===== src/rtl/rv_wb_pkg.sv =====
// rv_wb shared types: write-back control, memory response,
// load size encoding and write-back FSM states.
package rv_wb_pkg;

    localparam logic [1:0] ST_IDLE = 2'd0;
    localparam logic [1:0] ST_WAIT = 2'd1;
    localparam logic [1:0] ST_HOLD = 2'd2;

    typedef enum logic [2:0] {
        LB  = 3'd0,
        LH  = 3'd1,
        LW  = 3'd2,
        LBU = 3'd3,
        LHU = 3'd4
    } t_ld_size;

    typedef enum logic [1:0] {
        WB_IDLE = ST_IDLE,
        WB_WAIT = ST_WAIT,
        WB_HOLD = ST_HOLD
    } t_wb_state;

    typedef struct packed {
        logic       valid;
        logic       is_load;
        logic       rd_wr_en;
        logic [4:0] rd_addr;
        t_ld_size   ld_size;
        logic [1:0] addr_lsb;
    } t_wb_ctrl;

    typedef struct packed {
        logic        valid;
        logic [31:0] rd_data;
    } t_mem2core_rsp;

endpackage


===== src/rtl/rv_wb_if.sv =====
// rv_wb bus bundle: Q104H inputs, pipeline ready,
// register-file write port, Q105H bypass and error flags.
interface rv_wb_if;
    import rv_wb_pkg::*;

    t_wb_ctrl      ctrl;
    logic [31:0]   pre_wb_data_Q104H;
    t_mem2core_rsp dmem2core_rsp_Q104H;
    logic          ext_stall_Q104H;
    logic          ready_Q104H;
    logic          rf_wr_en_Q104H;
    logic [4:0]    rf_wr_addr_Q104H;
    logic [31:0]   rf_wr_data_Q104H;
    logic          fwd_wr_en_Q105H;
    logic [4:0]    fwd_wr_addr_Q105H;
    logic [31:0]   fwd_wr_data_Q105H;
    logic          timeout_err;
    logic          protocol_err;

    modport slave (
        input  ctrl, pre_wb_data_Q104H,
        input  dmem2core_rsp_Q104H, ext_stall_Q104H,
        output ready_Q104H,
        output rf_wr_en_Q104H, rf_wr_addr_Q104H,
        output rf_wr_data_Q104H,
        output fwd_wr_en_Q105H, fwd_wr_addr_Q105H,
        output fwd_wr_data_Q105H,
        output timeout_err, protocol_err
    );

    modport master (
        output ctrl, pre_wb_data_Q104H,
        output dmem2core_rsp_Q104H, ext_stall_Q104H,
        input  ready_Q104H,
        input  rf_wr_en_Q104H, rf_wr_addr_Q104H,
        input  rf_wr_data_Q104H,
        input  fwd_wr_en_Q105H, fwd_wr_addr_Q105H,
        input  fwd_wr_data_Q105H,
        input  timeout_err, protocol_err
    );

endinterface


===== src/rtl/rv_wb_load_align.sv =====
// Load data aligner: selects byte/half/word by address
// offset and sign- or zero-extends to 32 bits.
module rv_load_align
    import rv_wb_pkg::*;
(
    input  logic [31:0] rd_data,
    input  t_ld_size    ld_size,
    input  logic [1:0]  addr_lsb,
    output logic [31:0] aligned
);

    logic [7:0]  byte_v;
    logic [15:0] half_v;

    // pick the lane, then extend according to load size
    always_comb begin
        byte_v  = rd_data[{addr_lsb, 3'b000} +: 8];
        half_v  = rd_data[{addr_lsb[1], 4'b0000} +: 16];
        aligned = rd_data;
        case (ld_size)
            LB:      aligned = {{24{byte_v[7]}}, byte_v};
            LBU:     aligned = {24'h0, byte_v};
            LH:      aligned = {{16{half_v[15]}}, half_v};
            LHU:     aligned = {16'h0, half_v};
            default: aligned = rd_data;
        endcase
    end

endmodule


===== src/rtl/rv_wb.sv =====
// Write-back stage: load response wait/hold FSM, RF write
// port and registered Q105H forwarding copy.
module rv_wb
    import rv_wb_pkg::*;
#(
    parameter int MAX_WAIT_CYC = 16,
    parameter int WAIT_CNT_W   = 5
) (
    input logic     clk,
    input logic     rst,
    rv_wb_if.slave  bus
);

    t_wb_state             state_q, state_d;
    logic [WAIT_CNT_W-1:0] wait_cnt_q, wait_cnt_d;
    logic [31:0]           hold_data_q, hold_data_d;
    logic                  fwd_en_q, fwd_en_d;
    logic [4:0]            fwd_addr_q, fwd_addr_d;
    logic [31:0]           fwd_data_q, fwd_data_d;
    logic                  tmo_q, tmo_d;
    logic                  prot_q, prot_d;

    logic        ld_pend;
    logic        rsp_v;
    logic        ext_stall;
    logic        wb_stall;
    logic        ready;
    logic        commit;
    logic [31:0] wb_data;
    logic [31:0] ld_aligned;

    assign ld_pend   = bus.ctrl.valid & bus.ctrl.is_load;
    assign rsp_v     = bus.dmem2core_rsp_Q104H.valid;
    assign ext_stall = bus.ext_stall_Q104H;

    rv_load_align u_align (
        .rd_data  (bus.dmem2core_rsp_Q104H.rd_data),
        .ld_size  (bus.ctrl.ld_size),
        .addr_lsb (bus.ctrl.addr_lsb),
        .aligned  (ld_aligned)
    );

    // FSM next state, write-back data select, error tracking
    always_comb begin
        state_d     = state_q;
        wait_cnt_d  = wait_cnt_q;
        hold_data_d = hold_data_q;
        tmo_d       = tmo_q;
        prot_d      = prot_q;
        wb_data     = bus.pre_wb_data_Q104H;
        wb_stall    = 1'b0;
        case (state_q)
            WB_IDLE: begin
                if (ld_pend) begin
                    if (rsp_v) begin
                        wb_data = ld_aligned;
                        if (ext_stall) begin
                            hold_data_d = ld_aligned;
                            state_d     = WB_HOLD;
                        end
                    end else begin
                        wb_stall   = 1'b1;
                        state_d    = WB_WAIT;
                        wait_cnt_d = WAIT_CNT_W'(1);
                    end
                end else if (rsp_v) begin
                    prot_d = 1'b1;
                end
            end
            WB_WAIT: begin
                if (wait_cnt_q == WAIT_CNT_W'(MAX_WAIT_CYC))
                    tmo_d = 1'b1;
                if (rsp_v) begin
                    wb_data = ld_aligned;
                    if (ext_stall) begin
                        hold_data_d = ld_aligned;
                        state_d     = WB_HOLD;
                    end else begin
                        state_d = WB_IDLE;
                    end
                end else begin
                    wb_stall = 1'b1;
                    if (wait_cnt_q != {WAIT_CNT_W{1'b1}})
                        wait_cnt_d = wait_cnt_q + 1'b1;
                end
            end
            WB_HOLD: begin
                wb_data = hold_data_q;
                if (rsp_v)
                    prot_d = 1'b1;
                if (!ext_stall)
                    state_d = WB_IDLE;
            end
            default: state_d = WB_IDLE;
        endcase
    end

    // pipeline advance, RF commit and bypass next values
    always_comb begin
        ready  = !rst & !wb_stall & !ext_stall;
        commit = ready & bus.ctrl.valid & bus.ctrl.rd_wr_en
               & (bus.ctrl.rd_addr != 5'd0);
        fwd_en_d   = commit;
        fwd_addr_d = bus.ctrl.rd_addr;
        fwd_data_d = wb_data;
    end

    // state, counters, hold buffer, bypass and sticky errors
    always_ff @(posedge clk) begin
        if (rst) begin
            state_q     <= WB_IDLE;
            wait_cnt_q  <= '0;
            hold_data_q <= '0;
            fwd_en_q    <= 1'b0;
            fwd_addr_q  <= '0;
            fwd_data_q  <= '0;
            tmo_q       <= 1'b0;
            prot_q      <= 1'b0;
        end else begin
            state_q     <= state_d;
            wait_cnt_q  <= wait_cnt_d;
            hold_data_q <= hold_data_d;
            fwd_en_q    <= fwd_en_d;
            fwd_addr_q  <= fwd_addr_d;
            fwd_data_q  <= fwd_data_d;
            tmo_q       <= tmo_d;
            prot_q      <= prot_d;
        end
    end

    assign bus.ready_Q104H       = ready;
    assign bus.rf_wr_en_Q104H    = commit;
    assign bus.rf_wr_addr_Q104H  = bus.ctrl.rd_addr;
    assign bus.rf_wr_data_Q104H  = wb_data;
    assign bus.fwd_wr_en_Q105H   = fwd_en_q;
    assign bus.fwd_wr_addr_Q105H = fwd_addr_q;
    assign bus.fwd_wr_data_Q105H = fwd_data_q;
    assign bus.timeout_err       = tmo_q;
    assign bus.protocol_err      = prot_q;

endmodule


===== src/flat_wrapper.sv =====
// flat-port wrapper written by rule: the top's interface ports become plain ports
module rv_wb_flat import rv_wb_pkg::*;
#(
    parameter int MAX_WAIT_CYC = 16,
    parameter int WAIT_CNT_W   = 5
)
  (clk, rst, bus_ctrl, bus_pre_wb_data_Q104H, bus_dmem2core_rsp_Q104H, bus_ext_stall_Q104H, bus_ready_Q104H, bus_rf_wr_en_Q104H, bus_rf_wr_addr_Q104H, bus_rf_wr_data_Q104H, bus_fwd_wr_en_Q105H, bus_fwd_wr_addr_Q105H, bus_fwd_wr_data_Q105H, bus_timeout_err, bus_protocol_err);
  rv_wb_if bus_i ();
  input logic clk;
  input logic rst;
  input wire logic [$bits(bus_i.ctrl)-1:0] bus_ctrl;
  input wire logic [$bits(bus_i.pre_wb_data_Q104H)-1:0] bus_pre_wb_data_Q104H;
  input wire logic [$bits(bus_i.dmem2core_rsp_Q104H)-1:0] bus_dmem2core_rsp_Q104H;
  input wire logic [$bits(bus_i.ext_stall_Q104H)-1:0] bus_ext_stall_Q104H;
  output wire logic [$bits(bus_i.ready_Q104H)-1:0] bus_ready_Q104H;
  output wire logic [$bits(bus_i.rf_wr_en_Q104H)-1:0] bus_rf_wr_en_Q104H;
  output wire logic [$bits(bus_i.rf_wr_addr_Q104H)-1:0] bus_rf_wr_addr_Q104H;
  output wire logic [$bits(bus_i.rf_wr_data_Q104H)-1:0] bus_rf_wr_data_Q104H;
  output wire logic [$bits(bus_i.fwd_wr_en_Q105H)-1:0] bus_fwd_wr_en_Q105H;
  output wire logic [$bits(bus_i.fwd_wr_addr_Q105H)-1:0] bus_fwd_wr_addr_Q105H;
  output wire logic [$bits(bus_i.fwd_wr_data_Q105H)-1:0] bus_fwd_wr_data_Q105H;
  output wire logic [$bits(bus_i.timeout_err)-1:0] bus_timeout_err;
  output wire logic [$bits(bus_i.protocol_err)-1:0] bus_protocol_err;
  assign bus_i.ctrl = bus_ctrl;
  assign bus_i.pre_wb_data_Q104H = bus_pre_wb_data_Q104H;
  assign bus_i.dmem2core_rsp_Q104H = bus_dmem2core_rsp_Q104H;
  assign bus_i.ext_stall_Q104H = bus_ext_stall_Q104H;
  assign bus_ready_Q104H = bus_i.ready_Q104H;
  assign bus_rf_wr_en_Q104H = bus_i.rf_wr_en_Q104H;
  assign bus_rf_wr_addr_Q104H = bus_i.rf_wr_addr_Q104H;
  assign bus_rf_wr_data_Q104H = bus_i.rf_wr_data_Q104H;
  assign bus_fwd_wr_en_Q105H = bus_i.fwd_wr_en_Q105H;
  assign bus_fwd_wr_addr_Q105H = bus_i.fwd_wr_addr_Q105H;
  assign bus_fwd_wr_data_Q105H = bus_i.fwd_wr_data_Q105H;
  assign bus_timeout_err = bus_i.timeout_err;
  assign bus_protocol_err = bus_i.protocol_err;
  rv_wb #(.MAX_WAIT_CYC(MAX_WAIT_CYC), .WAIT_CNT_W(WAIT_CNT_W)) u_core (.clk(clk), .rst(rst), .bus(bus_i));
endmodule

===== config.mk =====
export PLATFORM = ihp-sg13g2
export DESIGN_NAME = rv_wb_flat
export DESIGN_NICKNAME = d
export VERILOG_FILES = /design/src/rtl/rv_wb_pkg.sv /design/src/rtl/rv_wb_if.sv /design/src/rtl/rv_wb_load_align.sv /design/src/rtl/rv_wb.sv /design/src/flat_wrapper.sv
export SDC_FILE = /design/constraint.sdc
export NUM_CORES = 1
export LEC_CHECK = 0
export CORE_MARGIN = 20
export CORE_UTILIZATION = 55
export DETAILED_ROUTE_END_ITERATION = 7
export DONT_BUFFER_PORTS = 1
export PLACE_DENSITY_LB_ADDON = 0.05
export SKIP_CTS_REPAIR_TIMING = 1
export SLEW_MARGIN = 20
export SYNTH_ARGS = -nofsm -noshare
export SYNTH_HDL_FRONTEND = slang
export SYNTH_SLANG_ARGS = --single-unit

===== constraint.sdc =====
create_clock -name clk -period 4.4 [get_ports clk]
set_input_delay 1.1 -clock clk [delete_from_list [all_inputs] [get_ports clk]]
set_output_delay 1.1 -clock clk [all_outputs]
set_load 0.01 [all_outputs]

==> results of run 1 <==
==> registers in the layout (all words and copies together), names as in the netlist <==
register and count:
u_core.state_q 2, u_core.bus.fwd_wr_data_Q105H 32, u_core.wait_cnt_q 5, u_core.bus.fwd_wr_en_Q105H 1, u_core.bus.protocol_err 1, u_core.hold_data_q 32, u_core.bus.timeout_err 1, u_core.bus.fwd_wr_addr_Q105H 5
==> worst reg2reg max path, stage by stage, from the launching register on <==
cell	delay (ps)
dfrbpq_1	240
a21o_1	140
nand2_1	70
buf_1	140
nor2_1	220
buf_1	210
buf_1	190
buf_1	190
o21ai_1	100
a21oi_1	90
==> worst max path at each step <==
stage,start,endpoint,slack (ps),cells after the start
3_3_place_gp,bus_ctrl[1],bus_rf_wr_data_Q104H[7],1190,6
5_1_grt,bus_ctrl[2],bus_rf_wr_data_Q104H[24],1050,7
3_5_place_dp,bus_ctrl[2],bus_rf_wr_data_Q104H[25],1160,7
6_report,bus_ctrl[11],bus_rf_wr_data_Q104H[30],1160,7
4_1_cts,bus_ctrl[2],bus_rf_wr_data_Q104H[25],1160,7
2_1_floorplan,bus_ctrl[1],bus_rf_wr_data_Q104H[16],1370,8
==> final cells by class <==
class	count	area, sq um
Clock buffer	17	392
Clock inverter	1	5.44
Fill cell	824	5940
Inverter	8	45.4
Multi-Input combinational cell	416	3970
Sequential cell	79	3870
Tie cell	79	573
Timing Repair Buffer	41	298
==> power by group <==
part	internal [mW]	switching, mW
clock	0.275	0.187
sequential	1.02	0.0184
combinational	0.0514	0.103
total	1.34	0.308
==> metal layers <==
metal   vias to the layer above  wire length, um  share of wire
Metal1                     2146                -              -
Metal5                        -               10        0.00049
Metal2                     1972            10200           0.50
Metal3                      158             9200           0.45
Metal4                        2             1000          0.049
==> logic make-up after synthesis <==
family / after synthesis / share of synthesized area
mux: 4 / 0.0107
other cells: 1 / 0.000841
flops: 79 / 0.449
simple gates: 177 / 0.176
compound gates: 235 / 0.273
buf+inv: 67 / 0.0906
==> placed cells by master, fill, tap and decap left out, drive strengths merged <==
| master | n |
|---|---|
| a21o | 1 |
| a21oi | 75 |
| a221oi | 11 |
| a22oi | 56 |
| and2 | 35 |
| and3 | 1 |
| and4 | 3 |
| buf | 58 |
| dfrbpq | 79 |
| inv | 9 |
| mux2 | 3 |
| mux4 | 1 |
| nand2 | 37 |
| nand2b | 3 |
| nand3 | 6 |
| nand3b | 2 |
| nand4 | 3 |
| nor2 | 41 |
| nor2b | 20 |
| nor3 | 4 |
| nor4 | 3 |
| o21ai | 92 |
| or2 | 18 |
| or4 | 1 |
| tiehi | 79 |
==> per-stage QoR <==
step / instances / total power [mW]
6_report: 641 / 1.65
2_1_floorplan: 641 / 1.18
3_5_place_dp: 623 / 1.20
4_1_cts: 641 / 1.66
5_1_grt: 641 / 1.71
3_3_place_gp: 623 / 1.19
==> key figures, run 1 <==
Run status
  – Status: finished, violations left
  – Failing checks: max-fanout violations

GRT
  – First-pass GRT wire length: 29600 um
  – GR Util Metal4: 0.00454
  – Metal2 usage: 0.251
  – Overflow after GRT: 0
  – Gr busiest metal: Metal2
  – Antenna violations before repair: 0
  – Gr usage total: 0.100
  – Vias in the first global route: 4019
  – Grt Metal3 use: 0.156
  – Largest net degree at the start of global routing: 48

CTS
  – CTS Sinks: 79
  – # H-tree levels: 4
  – Clock root buffer: buf_4
  – TritonCTS Buffers: 17
  – Skew-Pair Late Insertion Delay: 330 ps
  – CTS tree: built
  – Worst-path clk slew: 30 ps
  – Clock Tree Buf Depth: 2

Setup path
  – CP required: 3300 ps
  – CP max stage delay: 200 ps
  – Reg-to-reg endpoint: u_core.hold_data_q[19]$_SDFFE_PP0P_
  – WP data arrival: 2140 ps
  – Setup CP Type: input port to output pin
  – Critical-path cell list: a21o_1 -> nand2_1 -> buf_1 -> buf_1 -> buf_1 -> buf_1 -> o21ai_1
  – CP Capture Type: output pin
  – Critical path's most frequent cell: buf_1
  – Delay-heaviest family, CP: buffers and inverters
  – Startpoint types: input port
  – Critical path buffer and inverter count: 4
  – Crit path max fanout: 8
  – Crit path max-delay cell type: buf_1
  – FF-to-FF Start: u_core.state_q[0]$_SDFFE_PP0P_
  – R2R setup slack: 2690 ps
  – Worst Reg2Reg Path Length in Cells: 9

STA
  – Slew Limit Fails: 0
  – Final setup fails: 0
  – Setup tns final: 0 ps
  – Post-route setup slack: 1160 ps
  – Final hold vios: 0
  – Final worst path period share: 0.736
  – Slew HR: 0.853
  – Fmax: 309 MHz
  – Max-fanout violation count: 1
  – Final Skew: 2.30 ps
  – Least-Margin Pin Slew: 369 ps
  – Final min period: 3240 ps
  – RSZ-0062 raised after global routing: no
  – Min Hold Slack: 311 ps

Placement
  – Gpl congestion: 0.540
  – Placed Area: 8760 sq um
  – Detailed placement HPWL: 16500 um
  – IO Port Bufs: 0
  – Post-Place Setup Slack: 1160 ps

Floorplanning
  – Initial Util: 0.572
  – I/O pins: 160
  – Die width: 165 um
  – Core Area: 15100 sq um
  – Die Ht: 165 um
  – Die area: 27300 sq um
  – Number of well taps: 0
  – # rows: 32

Final layout
  – Antenna Cells: 0
  – Area Overhead vs Synth: 6.08%
  – Fin nets: 723
  – Share of layout cells above drive strength 1: 0.0515
  – Design area: 9160 sq um
  – Fin util: 0.606

Route
  – Post-Route WL: 20400 um
  – Post-route antenna net violation count: 0
  – Remaining DRCs: 0
  – Number of iterations in the first detailed-routing pass: 4
  – DR vias/cell: 6.67
  – Via count: 4278
  – DR WL/cell: 31.9 um
  – DR iter-0 viols: 295

Logic synthesis
  – Yosys top cell by area: dfrbpq_1
  – Netlist cell types: 34
  – Most frequent cell after synthesis: o21ai_1
  – Post-synth top cells: o21ai_1 (92), dfrbpq_1 (79), a21oi_1 (64)
  – Post-synthesis register bit count: 79
  – Post-Syn Area: 8630 sq um
  – Most used DFF post-synth: dfrbpq_1
  – Mapped Avg Cell Area: 15.3 sq um
  – Sequential area share after synthesis: 0.449
  – Dominant cells by area after synthesis: dfrbpq_1 (45%), o21ai_1 (9.7%), a22oi_1 (7.0%)
  – Synth Warn #: 1
  – Share of the synthesized area in the top cell type: 0.449
  – Post-Synthesis Cells: 563

Pwr
  – Leakage: 409 nW
  – VDD IR max: 4150 uV
  – Power per cell area: 180 nW/um^2

Min path
  – Hold path depth: 2
  – Hold Crit Start: u_core.wait_cnt_q[4]$_SDFFE_PP0P_
  – Hold crit path type: flip-flop to flip-flop
  – Hold EP: u_core.wait_cnt_q[4]$_SDFFE_PP0P_

Job
  – Max cap viols: 0
Note: power is estimated with default switching activity, not from simulation.
==> run 2, diff against run 1 <==
Clock period 4.4 ns to 3.01 ns, I/O delays scaled along.
==> key figures, run 2 (synthesis results as in run 1) <==
Placement
  – Gpl congestion: 0.533 (-1.2%)
  – Cells after DPL: 628 (+0.80%)
  – IO Port Bufs: 0 (unchanged)
  – Detailed placement HPWL: 16900 um (+2.3%)
  – Placed Area: 8800 sq um (+0.52%)

Setup path
  – Crit path max fanout: 19 (+11)
  – FF-to-FF Start: u_core.state_q[0]$_SDFFE_PP0P_
  – WP data arrival: 1830 ps (-310 ps)
  – Startpoint types: input port
  – Worst Reg2Reg Path Length in Cells: 8 (-1)
  – CP Capture Type: output pin
  – Crit path from: bus_ctrl[3]
  – R2R setup slack: 1440 ps (-1250 ps)
  – CP required: 2260 ps (-1040 ps)
  – Reg-to-reg endpoint: u_core.hold_data_q[12]$_SDFFE_PP0P_
  – CP endpoint: bus_rf_wr_data_Q104H[24]
  – Setup CP Type: input port to output pin

STA
  – Final setup fails: 0 (unchanged)
  – Slew Limit Fails: 0 (unchanged)
  – Final hold vios: 0 (unchanged)
  – Slew HR: 0.859 (+0.00635)
  – Least-Margin Pin Slew: 354 ps (-15.9 ps)
  – Setup tns final: 0 ps (unchanged)
  – Max-fanout violation count: 1 (unchanged)
  – Final Skew: 5.89 ps (+3.59 ps)
  – RSZ-0062 raised after global routing: no
  – Final min period: 2580 ps
  – Fmax: 387 MHz
  – Final worst path period share: 0.858

Pwr
  – Clock Power Share: 0.281 (about the same)
  – Power per cell area: 264 nW/um^2 (+46%)
  – Net Sw Frac: 0.190 (+0.00350)
  – VDD IR max: 3480 uV (-16%)
  – Net switching power: 0.462 mW (+50%)
  – Sequential Power Share: 0.624 (-0.003)
  – Total internal power: 1.96 mW (+46%)
  – Leakage: 408 nW (-0.26%)
  – Comb power frac: 0.095 (about the same)

Route
  – Number of iterations in the first detailed-routing pass: 4 (unchanged)
  – Remaining DRCs: 0 (unchanged)
  – Post-Route WL: 20800 um (+1.8%)
  – Via count: 4321 (+1.0%)
  – DR iter-0 viols: 335 (+14%)
  – DR vias/cell: 6.69 (+0.22%)
  – Post-route antenna net violation count: 0 (unchanged)
  – DR WL/cell: 32.2 um (+0.99%)

CTS
  – CTS tree: built
  – Worst-path clk slew: 30 ps (about the same)
  – Clock root buffer: buf_4
  – # H-tree levels: 4 (unchanged)
  – Clock Tree Buf Depth: 2 (unchanged)
  – CTS Sinks: 79 (unchanged)
  – Skew-Pair Late Insertion Delay: 330 ps (about the same)
  – TritonCTS Buffers: 17 (unchanged)

GRT
  – Antenna violations before repair: 0 (unchanged)
  – Largest net degree at the start of global routing: 48 (unchanged)
  – Vias in the first global route: 4098 (+2.0%)
  – First-pass GRT wire length: 30200 um (+2.1%)
  – Gr usage total: 0.102 (+0.00162)
  – Overflow after GRT: 0 (unchanged)

Final layout
  – Fill count: 816 (-0.97%)
  – Most frequent cells in the layout: o21ai_1 (92), dfrbpq_1 (79), tiehi (79), a21oi_1 (64), a22oi_1 (56)
  – Non-Filler Instances: 646 (+0.78%)
  – Area Overhead vs Synth: 6.60%
  – Fin nets: 728 (+0.69%)
  – Antenna Cells: 0 (unchanged)
  – Design area: 9200 sq um (+0.50%)
  – Fin util: 0.609 (+0.00301)
  – Most common cell after layout, fill and taps aside: o21ai_1
  – Share of layout cells above drive strength 1: 0.0542 (+0.00270)

Floorplanning
  – # rows: 32 (unchanged)
  – Number of well taps: 0 (unchanged)
  – Initial Util: 0.572 (unchanged)
  – Core Area: 15100 sq um (unchanged)
  – Die area: 27300 sq um (unchanged)
  – Die Ht: 165 um (unchanged)
  – Die width: 165 um (unchanged)
  – I/O pins: 160 (unchanged)

Job
  – Max cap viols: 0 (unchanged)

Run status
  – Status: finished, violations left
  – Failing checks: max-fanout violations

Min path
  – Hold crit path type: flip-flop to flip-flop
  – Hold Crit Start: u_core.wait_cnt_q[4]$_SDFFE_PP0P_
-- run 2: cell count changes in the layout (fill, tap and decap cells not counted) --
cell / change
buf_2: +1
buf_4: +1
buf_1: +3
-- run 2: layout make-up --
| type | count | area, sq um | share of cell area |
|---|---|---|---|
| tie cells | 79 | 573 | 0.0623 |
| clock buffers | 17 | 392 | 0.0426 |
| multi-input cells | 416 | 3970 | 0.432 |
| clock inverters | 1 | 5.44 | 0.000592 |
| repair buffers | 46 | 343 | 0.0373 |
| inverters | 8 | 45.4 | 0.00493 |
| flip-flops and latches | 79 | 3870 | 0.421 |
-- run 2: worst min-delay path by stage --
stage	end	slack, ps	cells after the start
2_1_floorplan	u_core.wait_cnt_q[4]$_SDFFE_PP0P_	280	2
3_3_place_gp	u_core.wait_cnt_q[4]$_SDFFE_PP0P_	300	2
3_5_place_dp	u_core.wait_cnt_q[4]$_SDFFE_PP0P_	300	2
4_1_cts	u_core.wait_cnt_q[4]$_SDFFE_PP0P_	300	2
5_1_grt	u_core.wait_cnt_q[4]$_SDFFE_PP0P_	330	2
6_report	u_core.wait_cnt_q[4]$_SDFFE_PP0P_	310	2
-- run 2: power by group through the flow --
stage	Combinational (mW)	Clock (mW)	Sequential [mW]
final	0.230	0.682	1.51
after global routing	0.257	0.731	1.52
after CTS	0.227	0.694	1.51
after detailed placement	0.227	0	1.53
after global placement	0.220	0	1.53
after floorplan	0.209	0	1.52
-- run 2: critical path: stages --
cell	delay (ps)
nor2_2	50
buf_1	170
nand3_1	150
nand2_2	120
buf_1	230
a21oi_1	150
o21ai_1	210
-- run 2: layer usage --
| layer | part of all wire | global-route usage | vias to the layer above | routed length, um |
|---|---|---|---|---|
| Metal5 | 0.00019 | 0 | - | 4 |
| Metal4 | 0.040 | 0.00185 | 2 | 840 |
| Metal3 | 0.44 | 0.157 | 157 | 9050 |
| Metal2 | 0.52 | 0.259 | 2011 | 10900 |
| Metal1 | - | - | 2151 | - |
-- run 2: stage by stage --
| stage | hold slack (ps) | total power [mW] | worst slack (ps) |
|---|---|---|---|
| floorplan | 280 | 1.73 | 678 |
| global placement | 298 | 1.75 | 550 |
| detailed placement | 295 | 1.75 | 440 |
| CTS | 305 | 2.44 | 440 |
| global route | 327 | 2.50 | 317 |
| finish | 309 | 2.42 | 429 |
==> run 3, diff against run 2 <==
Clock period 3.01 ns to 2.85 ns, I/O delays scaled along.
==> key figures, run 3 (synthesis results as in run 1) <==
STA
  – Final hold vios: 0 (unchanged)
  – Final Skew: 4.97 ps (-0.922 ps)
  – Fmax: 409 MHz
  – Final worst path period share: 0.857
  – Setup tns final: 0 ps (unchanged)
  – Final min period: 2440 ps
  – Max-fanout violation count: 1 (unchanged)
  – Final setup fails: 0 (unchanged)
  – Slew HR: 0.837 (-0.0222)
  – RSZ-0062 raised after global routing: no
  – Least-Margin Pin Slew: 409 ps (+55.7 ps)
  – Slew Limit Fails: 0 (unchanged)

Floorplanning
  – I/O pins: 160 (unchanged)
  – Die width: 165 um (unchanged)
  – # rows: 32 (unchanged)
  – Die Ht: 165 um (unchanged)
  – Core Area: 15100 sq um (unchanged)
  – Number of well taps: 0 (unchanged)
  – Initial Util: 0.572 (unchanged)
  – Die area: 27300 sq um (unchanged)

Pwr
  – VDD IR max: 4030 uV (+16%)
  – Leakage: 410 nW (+0.35%)
  – Net Sw Frac: 0.191 (+0.000656)
  – Sequential Power Share: 0.623 (about the same)
  – Net switching power: 0.489 mW (+6.0%)
  – Power per cell area: 279 nW/um^2 (+6.1%)
  – Comb power frac: 0.094 (about the same)
  – Clock Power Share: 0.283 (+0.002)
  – Total power: 2.56 mW (+5.7%)
  – Total internal power: 2.07 mW (+5.6%)

Route
  – DR vias/cell: 6.71 (+0.25%)
  – Remaining DRCs: 0 (unchanged)
  – Metal3 wire length: 9210 um (+1.8%)
  – Metal4 wire length: 765 um (-8.9%)
  – Post-Route WL: 20700 um (-0.42%)
  – Post-route antenna net violation count: 0 (unchanged)
  – Via count: 4305 (-0.37%)
  – Max Used Layer: Metal4
  – DR WL/cell: 32.2 um (+0.20%)
  – Metal2 wire length: 10700 um (-1.6%)
  – Number of iterations in the first detailed-routing pass: 4 (unchanged)
  – DR iter-0 viols: 279 (-17%)

Placement
  – IO Port Bufs: 0 (unchanged)
  – Placed Area: 8770 sq um (-0.37%)
  – Gpl congestion: 0.550 (+3.2%)
  – Detailed placement HPWL: 16700 um (-1.4%)

Final layout
  – Area Overhead vs Synth: 6.22%
  – Most frequent cells in the layout: o21ai_1 (92), dfrbpq_1 (79), tiehi (79), a21oi_1 (64), a22oi_1 (56)
  – Design area: 9170 sq um (-0.35%)
  – Fin nets: 724 (-0.55%)
  – Antenna Cells: 0 (unchanged)
  – Share of layout cells above drive strength 1: 0.0561 (+0.00190)
  – Fill count: 818 (+0.25%)
  – Most common cell after layout, fill and taps aside: o21ai_1

Setup path
  – Crit path max fanout: 19 (unchanged)
  – WP data arrival: 1730 ps (-100 ps)
  – Critical path's most frequent cell: buf_1
  – FF-to-FF Start: u_core.state_q[0]$_SDFFE_PP0P_
  – Crit path max-delay cell type: buf_1
  – CP required: 2140 ps (-120 ps)
  – Critical path buffer and inverter count: 2 (unchanged)
  – Critical-path cell list: nor2_2 -> buf_1 -> nand3_1 -> nand2_2 -> buf_1 -> a21oi_1 -> o21ai_1
  – Delay-heaviest family, CP: buffers and inverters
  – CP Capture Type: output pin
  – Startpoint types: input port
  – Setup CP Type: input port to output pin
  – CP max stage delay: 250 ps (+20 ps)
  – Crit path from: bus_ctrl[3]

GRT
  – Largest net degree at the start of global routing: 48 (unchanged)
  – Gr usage total: 0.101 (-0.000406)
  – Antenna violations before repair: 0 (unchanged)
  – First-pass GRT wire length: 30000 um (-0.69%)
  – Vias in the first global route: 4040 (-1.4%)
  – Overflow after GRT: 0 (unchanged)

Job
  – Max cap viols: 0 (unchanged)

Min path
  – Hold Crit Start: u_core.wait_cnt_q[4]$_SDFFE_PP0P_
  – Hold crit path type: flip-flop to flip-flop

CTS
  – CTS Sinks: 79 (unchanged)
  – CTS tree: built
  – Skew-Pair Late Insertion Delay: 340 ps (about the same)
  – # H-tree levels: 4 (unchanged)
  – Clock root buffer: buf_4
  – Clock Tree Buf Depth: 2 (unchanged)
  – Worst-path clk slew: 30 ps (about the same)
  – TritonCTS Buffers: 17 (unchanged)

Run status
  – Status: finished, violations left
  – Failing checks: max-fanout violations
==> run 3: final cells by class <==
class,count,area [sq um],share of cell area
flip-flops and latches,79,3870,0.422
clock inverters,1,5.44,0.000594
tie cells,79,573,0.0625
inverters,8,45.4,0.00495
repair buffers,42,310,0.0338
multi-input cells,416,3970,0.433
clock buffers,17,392,0.0427
==> run 3: path summary, 6_finish.rpt <==
path | cells after the start | endpoint | slack (ps)
max | 7 | bus_rf_wr_data_Q104H[24] | 410
min | 2 | u_core.wait_cnt_q[4]$_SDFFE_PP0P_ | 320
max reg2reg | 8 | u_core.hold_data_q[29]$_SDFFE_PP0P_ | 1210
min reg2reg | 2 | u_core.wait_cnt_q[4]$_SDFFE_PP0P_ | 320
==> run 3: metal layers <==
metal   track usage  up-vias
Metal1            -     2141
Metal2        0.261     2013
Metal3        0.154      151
Metal4      0.00151        0
Metal5            0        -
==> run 3: power groups by stage <==
stage / logic (mW) / clock network (mW) / registers (mW)
after CTS: 0.238 / 0.737 / 1.60
final: 0.240 / 0.725 / 1.60
after global routing: 0.268 / 0.779 / 1.60
after detailed placement: 0.237 / 0 / 1.61
after floorplan: 0.221 / 0 / 1.60
after global placement: 0.232 / 0 / 1.61
==> run 3: metrics by stage <==
stage | cells | util | setup WS [ps] | hold slack (ps)
6_report | 642 | 0.607 | 407 | 316
4_1_cts | 642 | 0.607 | 382 | 309
3_3_place_gp | 624 | 0.581 | 416 | 299
5_1_grt | 642 | 0.607 | 288 | 339
3_5_place_dp | 624 | 0.581 | 383 | 298
2_1_floorplan | 641 | - | 598 | 280
==> run 3: worst register-to-register path: stages, from the launching register on <==
cell and delay [ps]:
dfrbpq_1 240, a21o_1 150, nand2_1 110, buf_1 170, nor2_1 230, buf_1 230, buf_1 220, o21ai_1 100
a21oi_1 70
